$ cat src/rtl/frag_buffer_ctrl.sv
// Sequencer for the TX fragmentation buffer: admits payload writes for one TLP
// and reads it back out in fully-resident fragments of at most MAX_FRAG_DW.
//
// state | meaning
// IDLE  | waiting for a TLP descriptor (desc_ready=1)
// ARM   | waiting until the next fragment is resident and buf_ready is high
// START | one-cycle start_fragment pulse, no read
// READ  | one location per dl_ready cycle until the fragment's last location
// DONE  | one-cycle tlp_done pulse
module frag_buffer_ctrl #(
  parameter int DW_PER_LOC  = 8,
  parameter int MAX_LOC_WR  = 4,
  parameter int DEPTH       = 32,
  parameter int MAX_FRAG_DW = 128,
  parameter int LEN_W       = 10,
  localparam int OCC_W      = $clog2(DEPTH + 1)
) (
  input  logic             clk,
  input  logic             arst,
  input  logic             desc_valid,
  input  logic [LEN_W-1:0] desc_len_dw,
  output logic             desc_ready,
  input  logic             wr_valid,
  input  logic [2:0]       wr_nloc,
  output logic             wr_ready,
  output logic             buf_wr_en,
  output logic [2:0]       buf_no_loc_wr,
  output logic             buf_rd_en,
  output logic             buf_rd_mode,
  input  logic             buf_ready,
  output logic             start_fragment,
  input  logic             dl_ready,
  output logic             frag_sop,
  output logic             frag_eop,
  output logic             tlp_done,
  output logic [OCC_W-1:0] occupancy
);

  localparam int CNT_W    = LEN_W + 1;
  localparam int FRAG_LOC = MAX_FRAG_DW / DW_PER_LOC;

  typedef enum logic [2:0] {IDLE, ARM, START, READ, DONE} state_t;

  state_t           state, state_nxt;
  logic [CNT_W-1:0] tlp_locs, wr_cnt, rd_cnt, frag_len, frag_cnt;
  logic [CNT_W-1:0] len_full, locs_in, wr_left, rd_left, cur_frag, avail;
  logic [OCC_W-1:0] room;
  logic [2:0]       wr_amt;
  logic             load_desc, load_frag, eop_now;

  // A zero length field encodes the maximum, 2**LEN_W DW.
  assign len_full = (desc_len_dw == '0) ? (CNT_W'(1) << LEN_W) : {1'b0, desc_len_dw};
  assign locs_in  = (len_full + CNT_W'(DW_PER_LOC - 1)) / CNT_W'(DW_PER_LOC);

  assign wr_left  = tlp_locs - wr_cnt;
  assign rd_left  = tlp_locs - rd_cnt;
  assign avail    = wr_cnt - rd_cnt;
  assign cur_frag = (rd_left < CNT_W'(FRAG_LOC)) ? rd_left : CNT_W'(FRAG_LOC);
  assign room     = OCC_W'(DEPTH) - occupancy;

  assign wr_ready      = (state != IDLE) && (wr_cnt < tlp_locs) && (room >= OCC_W'(wr_nloc));
  assign wr_amt        = (CNT_W'(wr_nloc) < wr_left) ? wr_nloc : wr_left[2:0];
  assign buf_wr_en     = wr_valid && wr_ready && (wr_nloc != 3'd0);
  assign buf_no_loc_wr = buf_wr_en ? wr_amt : 3'd0;

  always_comb begin
    state_nxt      = state;
    desc_ready     = 1'b0;
    start_fragment = 1'b0;
    buf_rd_en      = 1'b0;
    buf_rd_mode    = 1'b0;
    frag_sop       = 1'b0;
    frag_eop       = 1'b0;
    tlp_done       = 1'b0;
    load_desc      = 1'b0;
    load_frag      = 1'b0;
    eop_now        = 1'b0;
    case (state)
      IDLE: begin
        desc_ready = 1'b1;
        if (desc_valid) begin
          load_desc = 1'b1;
          state_nxt = ARM;
        end
      end
      ARM: begin
        if ((avail >= cur_frag) && buf_ready) begin
          load_frag = 1'b1;
          state_nxt = START;
        end
      end
      START: begin
        start_fragment = 1'b1;
        state_nxt      = READ;
      end
      READ: begin
        // Mode derives from the in-fragment count so it holds across stalls.
        buf_rd_en   = dl_ready;
        buf_rd_mode = (frag_cnt != '0);
        frag_sop    = dl_ready && (frag_cnt == '0);
        eop_now     = dl_ready && (frag_cnt == frag_len - CNT_W'(1));
        frag_eop    = eop_now;
        if (eop_now) begin
          state_nxt = (rd_cnt + CNT_W'(1) == tlp_locs) ? DONE : ARM;
        end
      end
      DONE: begin
        tlp_done  = 1'b1;
        state_nxt = IDLE;
      end
      default: state_nxt = IDLE;
    endcase
  end

  always_ff @(posedge clk or negedge arst) begin
    if (!arst) begin
      state     <= IDLE;
      tlp_locs  <= '0;
      wr_cnt    <= '0;
      rd_cnt    <= '0;
      frag_len  <= '0;
      frag_cnt  <= '0;
      occupancy <= '0;
    end else begin
      state     <= state_nxt;
      occupancy <= occupancy + OCC_W'(buf_no_loc_wr) - OCC_W'(buf_rd_en);
      if (load_desc) begin
        tlp_locs <= locs_in;
        wr_cnt   <= '0;
        rd_cnt   <= '0;
      end else begin
        wr_cnt <= wr_cnt + CNT_W'(buf_no_loc_wr);
        rd_cnt <= rd_cnt + CNT_W'(buf_rd_en);
      end
      if (load_frag) begin
        frag_len <= cur_frag;
        frag_cnt <= '0;
      end else if (buf_rd_en) begin
        frag_cnt <= frag_cnt + CNT_W'(1);
      end
    end
  end

endmodule

$ cat config.mk
export PLATFORM = ihp-sg13g2
export DESIGN_NAME = frag_buffer_ctrl
export DESIGN_NICKNAME = d
export VERILOG_FILES = /design/src/rtl/frag_buffer_ctrl.sv
export SDC_FILE = /design/constraint.sdc
export NUM_CORES = 1
export LEC_CHECK = 0
export ABC_CLOCK_PERIOD_IN_PS = 5800
export BUFFER_PORTS_ARGS = -buffer_cell sg13g2_buf_2
export CELL_PAD_IN_SITES_DETAIL_PLACEMENT = 1
export CELL_PAD_IN_SITES_GLOBAL_PLACEMENT = 1
export CORE_ASPECT_RATIO = 1.25
export CORE_UTILIZATION = 36
export DETAILED_ROUTE_END_ITERATION = 6
export PLACE_DENSITY = 0.6
export SETUP_SLACK_MARGIN = 0.3
export SLEW_MARGIN = 20
export SYNTH_ARGS = -nofsm -noshare
export SYNTH_HDL_FRONTEND = slang
export SYNTH_SLANG_ARGS = --single-unit
$ cat constraint.sdc
create_clock -name clk -period 5.8 [get_ports clk]
set_input_delay 0.58 -clock clk [delete_from_list [all_inputs] [get_ports clk]]
set_output_delay 0.58 -clock clk [all_outputs]
set_load 0.02 [all_outputs]
==> flow_summary.yaml, run 1 <==
synth:
  syn_area_per_cell_sq_um: 13.5
  synth_area_sq_mm: 0.00871
  ys_seq_area_frac: 0.309
  synth_seq_cells: 55
  yosysWarnings: 1
  syn_nets: 664
  syn_inst: 645
  synthFlopType: "dfrbpq_1"
  synth.distinct_cells: 38
placement:
  place_area_sq_mm: 0.00867
  dp_hpwl_um: 16200
  port_buffers: 36
  routabilityCongestion: 0.455
  placedCellCount: 663
timing:
  finalSetupViolations: 0
  finalHoldViolCount: 0
  worst_slew_pin_slew_ps: 488
  drv_fanout: 0
  slew_violations: 0
  setup_tns_ps: 0
  fin_skew_ps: 4.14
  timing.fmax_ghz: 0.335
  rsz0062_at_grt: "false"
  fin_crit_sh: 0.514
  period_minus_slack_ps: 2980
  max-slew-margin-rel: 0.805
worst_hold_path:
  holdCritStartpoint: "state[2]"
  min_path_cells: 1
  hold_class: "flop to flop"
  hold_end: "state[1]"
setup_path:
  timing.rr.end: "occupancy[4]"
  r2r_cells: 12
  rrSetupSlack_ps: 3010
  arrival_ps: 2400
  startpoint_type: "flop"
  crit_fanout: 7
  crit-reg2reg-launch: "tlp_locs[2]"
  crit_type: "flop to output port"
  worstPathRequired_ps: 5220
  cp-end-kind: "output port"
drt:
  routed-via-count: 4463
  firstDrtPassIters: 4
  totalWireLength_um: 19600
  vias_per_cell: 6.63
  wl_per_cell_um: 29.1
  drt_iter0_drc: 218
  route.detailed.drc: 0
  postRouteAntennaNets: 0
cells_and_area:
  final_nets: 693
  finalInstanceArea_sq_mm: 0.00889
  utilization: 0.377
  diodes: 0
  drive_gt1_frac: 0.0847
  syn_to_final_growth_pct: 2.06
  final_cell_count_no_fill: 673
global_routing:
  grt_max_degree: 9
  antenna_found_initial: 0
  grtUsageTotal: 0.0726
  grt_pass1_vias: 4619
  grt_overflow: 0
  grt_pass1_wl_um: 30600
floorplanning:
  die_y_um: 209
  die_w_um: 174
  core_area_sq_mm: 0.0236
  taps: 0
  initial_core_util: 0.369
  rows: 45
  io_pins: 37
  die_area_sq_mm: 0.0364
run_status:
  outcome: "finished, final reports clean"
clocking:
  cts_buffer_depth: 2
  path_clk_slew_ps: 30
  cts_resized: 0
  clock_latency_ps: 180
  cts_tree: "done"
  post-cts-setup-buffers: 0
  hold_buffers: 0
  htreeDepth: 3
  cts_num_sinks: 55
  cts_buffers: 9
  ctsRootBufferMaster: "buf_8"
pwr:
  leakagePower_nw: 891
  peakVddDrop_v: 0.00246
  p_per_area_mw_per_mm2: 245
flow_run:
  drv_cap: 0
-- how the worst max path moves through the flow --
stage | start | end | slack [ps] | cells past startpoint
6_report | tlp_locs[2] | buf_no_loc_wr[2] | 2820 | 11
5_1_grt | tlp_locs[2] | buf_no_loc_wr[2] | 2580 | 11
2_1_floorplan | wr_nloc[1] | occupancy[4] | 3490 | 14
3_5_place_dp | tlp_locs[2] | buf_no_loc_wr[2] | 2970 | 11
3_3_place_gp | tlp_locs[2] | buf_no_loc_wr[2] | 2990 | 11
4_1_cts | tlp_locs[2] | buf_no_loc_wr[2] | 2750 | 11
-- report_power, final --
part | internal, W | total, W | switching, W
combinational | 0.000465 | 0.00113 | 0.000660
clock | 0.000115 | 0.000207 | 0.0000915
sequential | 0.000708 | 0.000849 | 0.000141
total | 0.00129 | 0.00218 | 0.000893
-- state kept, by name (all words and copies together) (netlist names) --
register and count:
frag_cnt 11, occupancy 6, state 3, tlp_locs 8, frag_len 5, rd_cnt 11
wr_cnt 11
-- kinds of logic after synthesis --
family	count (synthesis)	synth area share
xor+xnor	72	0.120
compound gates	116	0.137
simple gates	310	0.323
mux	10	0.0208
buf+inv	82	0.0898
flops	55	0.309
-- per-stage QoR --
| step | setup WS (ps) | hold WS, ps | power, W |
|---|---|---|---|
| final | 2820 | 314 | 0.00218 |
| after global placement | 2990 | 303 | 0.00196 |
| after detailed placement | 2970 | 307 | 0.00198 |
| after global routing | 2580 | 333 | 0.00235 |
| after floorplan | 3490 | 269 | 0.00177 |
| after CTS | 2750 | 315 | 0.00220 |
-- critical path: stages (launching register included) --
cell and delay (ps):
dfrbpq_1 300, inv_1 130, a221oi_1 350, nor2_1 110, o21ai_1 300, nand3_1 320, inv_4 80, and4_1 150
nor2_2 90, inv_2 70, buf_1 170, buf_2 140
-- synthesized netlist by cell type (all sizes together), types with 21 or more instances --
| cell | instances | area share |
|---|---|---|
| nor2b | 21 | 0.022 |
| dfrbpq | 55 | 0.31 |
| xnor2 | 44 | 0.073 |
| xor2 | 28 | 0.047 |
| o21ai | 49 | 0.051 |
| nand3 | 35 | 0.036 |
| and2 | 22 | 0.023 |
| nor2 | 77 | 0.065 |
| nor3 | 24 | 0.027 |
| nand2 | 40 | 0.033 |
| buf | 49 | 0.068 |
| nand2b | 24 | 0.025 |
| inv | 33 | 0.022 |
| a21oi | 30 | 0.032 |
-- layout by cell type, fill, tap and decap left out, drive strengths merged, types with 3 or more instances in the layout --
master / count
a21o: 12
a21oi: 30
a221oi: 13
a22oi: 12
and2: 22
and3: 8
buf: 76
dfrbpq: 55
inv: 34
mux2: 10
nand2: 40
nand2b: 24
nand3: 35
nand3b: 9
nand4: 20
nor2: 77
nor2b: 21
nor3: 24
nor4: 17
o21ai: 49
or2: 6
or4: 3
xnor2: 44
xor2: 28
-- area by class of cell --
| type | count | area [sq um] |
|---|---|---|
| Timing Repair Buffer | 67 | 552 |
| Clock buffer | 9 | 212 |
| Sequential cell | 55 | 2690 |
| Inverter | 33 | 192 |
| Multi-Input combinational cell | 508 | 5230 |
| Fill cell | 1765 | 14700 |
| Clock inverter | 1 | 5.44 |
-- routing by layer --
layer	track usage	wire, um	vias to the layer above
Metal4	0	858	0
Metal5	0	0	-
Metal2	0.206	11400	2070
Metal3	0.0973	7390	77
Metal1	-	-	2316
No activity file was read; power rests on OpenSTA's default activity.
==> run 2: changes to the inputs <==
--- a/config.mk
+++ b/config.mk
@@ -5,7 +5,7 @@
 export SDC_FILE = /design/constraint.sdc
 export NUM_CORES = 1
 export LEC_CHECK = 0
-export ABC_CLOCK_PERIOD_IN_PS = 5800
+export ABC_CLOCK_PERIOD_IN_PS = 3000
 export BUFFER_PORTS_ARGS = -buffer_cell sg13g2_buf_2
 export CELL_PAD_IN_SITES_DETAIL_PLACEMENT = 1
 export CELL_PAD_IN_SITES_GLOBAL_PLACEMENT = 1
==> constraint.sdc (replaced) <==
create_clock -name clk -period 3 [get_ports clk]
set_input_delay 0.3 -clock clk [delete_from_list [all_inputs] [get_ports clk]]
set_output_delay 0.3 -clock clk [all_outputs]
set_load 0.02 [all_outputs]
==> flow_summary.yaml, run 2 (synthesis results as in run 1) <==
timing:
  slew_violations: 0
  fin_ws_ps: 510
  finalSetupViolations: 0
  fin_skew_ps: 4.12
  drv_fanout: 0
  max-slew-margin-rel: 0.800
  timing.fmax_ghz: 0.402
  setup_tns_ps: 0
  rsz0062_at_grt: "false"
  fin_crit_sh: 0.830
  worst_slew_pin_slew_ps: 502
  period_minus_slack_ps: 2490
  finalHoldViolCount: 0
pwr:
  power_frac_clock: 0.094
  p_int_w: 0.00254
  sw_frac_of_total: 0.410
  combPwrFrac: 0.527
  switchingPower_w: 0.00176
  leakagePower_nw: 880
  peakVddDrop_v: 0.00412
  p_per_area_mw_per_mm2: 477
  seqPwrFrac: 0.379
drt:
  drt_iter0_drc: 204
  routed-via-count: 4529
  wl_per_cell_um: 28.6
  drt-metal2-wl_um: 11800
  route.metal4.wl_um: 475
  route.metal3.wl_um: 7340
  vias_per_cell: 6.58
  postRouteAntennaNets: 0
  firstDrtPassIters: 4
  totalWireLength_um: 19600
  route.detailed.drc: 0
worst_hold_path:
  hold_class: "flop to flop"
clocking:
  cts_tree: "done"
  clock_latency_ps: 180
  hold_buffers: 0
  cts_buffers: 9
  path_clk_slew_ps: 30
  cts_buffer_depth: 2
  ctsRootBufferMaster: "buf_8"
  cts_num_sinks: 55
  htreeDepth: 3
setup_path:
  arrival_ps: 2190
  startpoint_type: "flop"
  slowest_stage: "dfrbpq_1"
  crit_type: "flop to output port"
  critPathTopFamily: "buffers and inverters"
  crit_chain: "buf_1 > nand2b_1 > a221oi_1 > buf_2 > or2_1 > a221oi_1 > a221oi_1 > buf_2 > buf_1 > and4_1 > nor2_2 > inv_2 > buf_1 > buf_2"
  cp-end-kind: "output port"
  crit_fanout: 7
  crit_buf_inv: 7
  cpPeakStageDelay_ps: 200
  worstPathRequired_ps: 2700
cells_and_area:
  final_nets: 708
  drive_gt1_frac: 0.0916
  final_cell_mix: "nor2_1 (75), dfrbpq_1 (55), o21ai_1 (49), xnor2_1 (44)"
  top_regs: "frag_cnt: 11 flops, rd_cnt: 11 flops, wr_cnt: 11 flops"
  syn_to_final_growth_pct: 3.48
  diodes: 0
  layout_commonest_cell: "nor2_1"
global_routing:
  grt_pass1_vias: 4593
  grt_pass1_wl_um: 30700
  grt_max_degree: 9
  grtUsageTotal: 0.0728
  antenna_found_initial: 0
  grt_overflow: 0
floorplanning:
  die_area_sq_mm: 0.0364
  taps: 0
  die_y_um: 209
  io_pins: 37
  rows: 45
  die_w_um: 174
  core_area_sq_mm: 0.0236
  initial_core_util: 0.369
placement:
  dp_hpwl_um: 16300
  port_buffers: 36
  preCtsSetupSlack_ps: 265
  routabilityCongestion: 0.458
flow_run:
  drv_cap: 0
run_status:
  outcome: "finished, final reports clean"
==> run 2: routing by layer <==
| metal | track usage | part of all wire |
|---|---|---|
| Metal5 | 0 | 0 |
| Metal4 | 0.000738 | 0.024 |
| Metal3 | 0.0975 | 0.37 |
| Metal2 | 0.206 | 0.60 |
==> run 2: through the flow <==
stage / area (sq um) / power, W / hold WS [ps] / std cells / util
after global routing: 9010 / 0.00462 / 330 / 688 / 0.382
after floorplan: 8710 / 0.00343 / 269 / 645 / -
after global placement: 8730 / 0.00381 / 294 / 671 / 0.370
after detailed placement: 8730 / 0.00386 / 308 / 671 / 0.370
after CTS: 8960 / 0.00429 / 316 / 683 / 0.380
final: 9010 / 0.00430 / 310 / 688 / 0.382
==> run 2: worst paths after layout <==
kind | start | end | slack, ps | cells after the start
setup / recovery | wr_cnt[1] | buf_no_loc_wr[2] | 510 | 14
hold / removal | occupancy[4] | occupancy[4] | 310 | 1
setup reg to reg | wr_cnt[1] | occupancy[5] | 510 | 15
hold reg to reg | occupancy[4] | occupancy[4] | 310 | 1
max in group asynchronous | arst | state[0] | 1880 | 4
min in group asynchronous | arst | wr_cnt[9] | 390 | 1
==> run 2: area by class of cell <==
class	count	area [sq um]
fillers	1776	14600
repair buffers	82	670
multi-input cells	508	5240
clock inverters	1	5.44
inverters	33	192
flip-flops and latches	55	2690
clock buffers	9	212
==> run 2: power groups by stage <==
stage          combinational [W]  sequential [W]  clock (W)
5_1_grt                  0.00251         0.00166   0.000448
6_report                 0.00227         0.00163   0.000404
3_5_place_dp             0.00222         0.00164          0
2_1_floorplan            0.00194         0.00148          0
3_3_place_gp             0.00218         0.00163          0
4_1_cts                  0.00224         0.00163   0.000416
==> run 2: what timing repair did <==
action	CTS	global route
endpoints found under the setup margin	5	15
gates resized for setup	0	1
setup buffers	2	5
pin swaps	1	5
==> run 3: changes to the inputs <==
--- a/config.mk
+++ b/config.mk
@@ -5,7 +5,7 @@
 export SDC_FILE = /design/constraint.sdc
 export NUM_CORES = 1
 export LEC_CHECK = 0
-export ABC_CLOCK_PERIOD_IN_PS = 3000
+export ABC_CLOCK_PERIOD_IN_PS = 2510
 export BUFFER_PORTS_ARGS = -buffer_cell sg13g2_buf_2
 export CELL_PAD_IN_SITES_DETAIL_PLACEMENT = 1
 export CELL_PAD_IN_SITES_GLOBAL_PLACEMENT = 1
==> constraint.sdc (replaced) <==
create_clock -name clk -period 2.51 [get_ports clk]
set_input_delay 0.251 -clock clk [delete_from_list [all_inputs] [get_ports clk]]
set_output_delay 0.251 -clock clk [all_outputs]
set_load 0.02 [all_outputs]
==> flow_summary.yaml, run 3 (synthesis results as in run 1) <==
setup_path:
  critPathTopFamily: "simple AND/OR/NAND/NOR gates"
  timing.rr.end: "occupancy[5]"
  crit_buf_inv: 5
  worstPathRequired_ps: 2560
  arrival_ps: 2300
  crit_type: "flop to flop"
  startpoint_type: "flop"
  slowest_stage: "dfrbpq_2"
  crit_chain: "nand2b_1 > a221oi_1 > buf_2 > buf_2 > o21ai_1 > and2_1 > a221oi_1 > buf_2 > buf_1 > nand4_1 > and2_1 > a221oi_1 > buf_2 > nand4_1 > nand4_1 > xor2_1"
  cpPeakStageDelay_ps: 210
  cp_common_cell: "buf_2"
  crit_fanout: 7
  r2r_cells: 16
  cp-end-kind: "flop"
  rrSetupSlack_ps: 260
  crit-reg2reg-launch: "wr_cnt[1]"
pwr:
  p_per_area_mw_per_mm2: 572
  switchingPower_w: 0.00227
  leakagePower_nw: 829
  p_int_w: 0.00330
  power_frac_clock: 0.089
  sw_frac_of_total: 0.407
  totalPowerFinal_w: 0.00556
  combPwrFrac: 0.567
  seqPwrFrac: 0.343
  peakVddDrop_v: 0.0100
worst_hold_path:
  holdCritStartpoint: "occupancy[4]"
  hold_class: "flop to flop"
  hold_end: "occupancy[4]"
  min_path_cells: 1
cells_and_area:
  drive_gt1_frac: 0.141
  top_regs: "frag_cnt: 11 flops, rd_cnt: 11 flops, wr_cnt: 11 flops"
  layout_commonest_cell: "buf_1"
  final_cell_mix: "buf_1 (96), nor2_1 (74), buf_2 (53), o21ai_1 (49), dfrbpq_1 (46)"
  syn_to_final_growth_pct: 11.6
  finalInstanceArea_sq_mm: 0.00972
  diodes: 0
  final_nets: 779
clocking:
  cts_num_sinks: 55
  cts_tree: "done"
  cts_buffers: 9
  path_clk_slew_ps: 40
  clock_latency_ps: 180
  ctsRootBufferMaster: "buf_8"
  cts_buffer_depth: 2
  htreeDepth: 3
drt:
  vias_per_cell: 6.48
  drt_iter0_drc: 261
  route.detailed.drc: 0
  postRouteAntennaNets: 0
  totalWireLength_um: 21100
  wl_per_cell_um: 27.8
  routed-via-count: 4916
  firstDrtPassIters: 5
global_routing:
  grt_pass1_wl_um: 32700
  grt_overflow: 0
  antenna_found_initial: 0
  grt_pass1_vias: 4930
  grtUsageTotal: 0.0771
  grt_max_degree: 9
floorplanning:
  taps: 0
  io_pins: 37
  die_area_sq_mm: 0.0364
  core_area_sq_mm: 0.0236
  die_y_um: 209
  rows: 45
  die_w_um: 174
  initial_core_util: 0.369
run_status:
  outcome: "finished, final reports clean"
placement:
  preCtsSetupSlack_ps: -65.9
  place_area_sq_mm: 0.00882
  dp_hpwl_um: 16600
  port_buffers: 36
  routabilityCongestion: 0.455
timing:
  fin_crit_sh: 0.895
  drv_fanout: 0
  finalHoldViolCount: 0
  finalSetupViolations: 0
  period_minus_slack_ps: 2250
  timing.fmax_ghz: 0.445
  max-slew-margin-rel: 0.866
  fin_skew_ps: 5.20
  fin_ws_ps: 264
  slew_violations: 0
  worst_slew_pin_slew_ps: 335
  rsz0062_at_grt: "true"
flow_run:
  drv_cap: 0
-- run 3: changes by cell type in the layout (fill, tap and decap cells not counted), moves of 3 or more --
cell	change
a21oi_1	-3
a21oi_2	+3
buf_1	+55
buf_2	+12
dfrbpq_1	-9
dfrbpq_2	+9
nor2b_1	-3
nor2b_2	+3
nor4_1	-5
nor4_2	+5
-- run 3: layout make-up --
cell class,count,area (sq um)
clock buffers,9,212
clock inverters,1,5.44
fillers,1794,13900
inverters,33,200
multi-input cells,508,5340
flip-flops and latches,55,2710
repair buffers,153,1250
-- run 3: power groups by stage --
stage	Combinational, W	Sequential [W]	Clock (W)
floorplan	0.00232	0.00177	0
global placement	0.00265	0.00192	0
detailed placement	0.00273	0.00192	0
CTS	0.00292	0.00192	0.000510
global route	0.00349	0.00195	0.000541
finish	0.00316	0.00191	0.000498
-- run 3: worst max path at each step --
stage / end / depth (start not counted) / slack [ps] / start
6_report: occupancy[5] / 16 / 260 / wr_cnt[1]
5_1_grt: frag_len[4] / 14 / 130 / rd_cnt[1]
4_1_cts: occupancy[5] / 14 / 300 / tlp_locs[7]
3_5_place_dp: frag_cnt[3] / 12 / -70 / wr_cnt[2]
3_3_place_gp: frag_cnt[8] / 12 / -3 / wr_cnt[0]
2_1_floorplan: wr_cnt[5] / 13 / 390 / wr_cnt[0]
-- run 3: through the flow --
| stage | hold slack, ps | cells | utilization | TNS [ps] |
|---|---|---|---|---|
| after global routing | 314 | 759 | 0.412 | 0 |
| after detailed placement | 300 | 683 | 0.374 | -484 |
| after floorplan | 269 | 645 | - | 0 |
| final | 312 | 759 | 0.412 | 0 |
| after CTS | 306 | 725 | 0.397 | 0 |
| after global placement | 292 | 683 | 0.374 | -7.42 |
-- run 3: what timing repair did --
action                     CTS  global route
setup buffers               32            34
setup endpoints to repair   29            30
gates resized for setup     24            22
hold buffers                 0             0
pin swaps                   15            23
-- run 3: worst register-to-register path, stage delays in order (launching register included) --
cell and delay, ps:
dfrbpq_2 210, nand2b_1 120, a221oi_1 170, buf_2 130
buf_2 90, o21ai_1 90, and2_1 90, a221oi_1 90
buf_2 140, buf_1 80, nand4_1 150, and2_1 120
a221oi_1 160, buf_2 150, nand4_1 120, nand4_1 90
xor2_1 120
-- run 3: per-layer routing --
layer   track usage  routed length, um
Metal4      0.00258                783
Metal3        0.105               7820
Metal5            0                  0
Metal2        0.214              12500
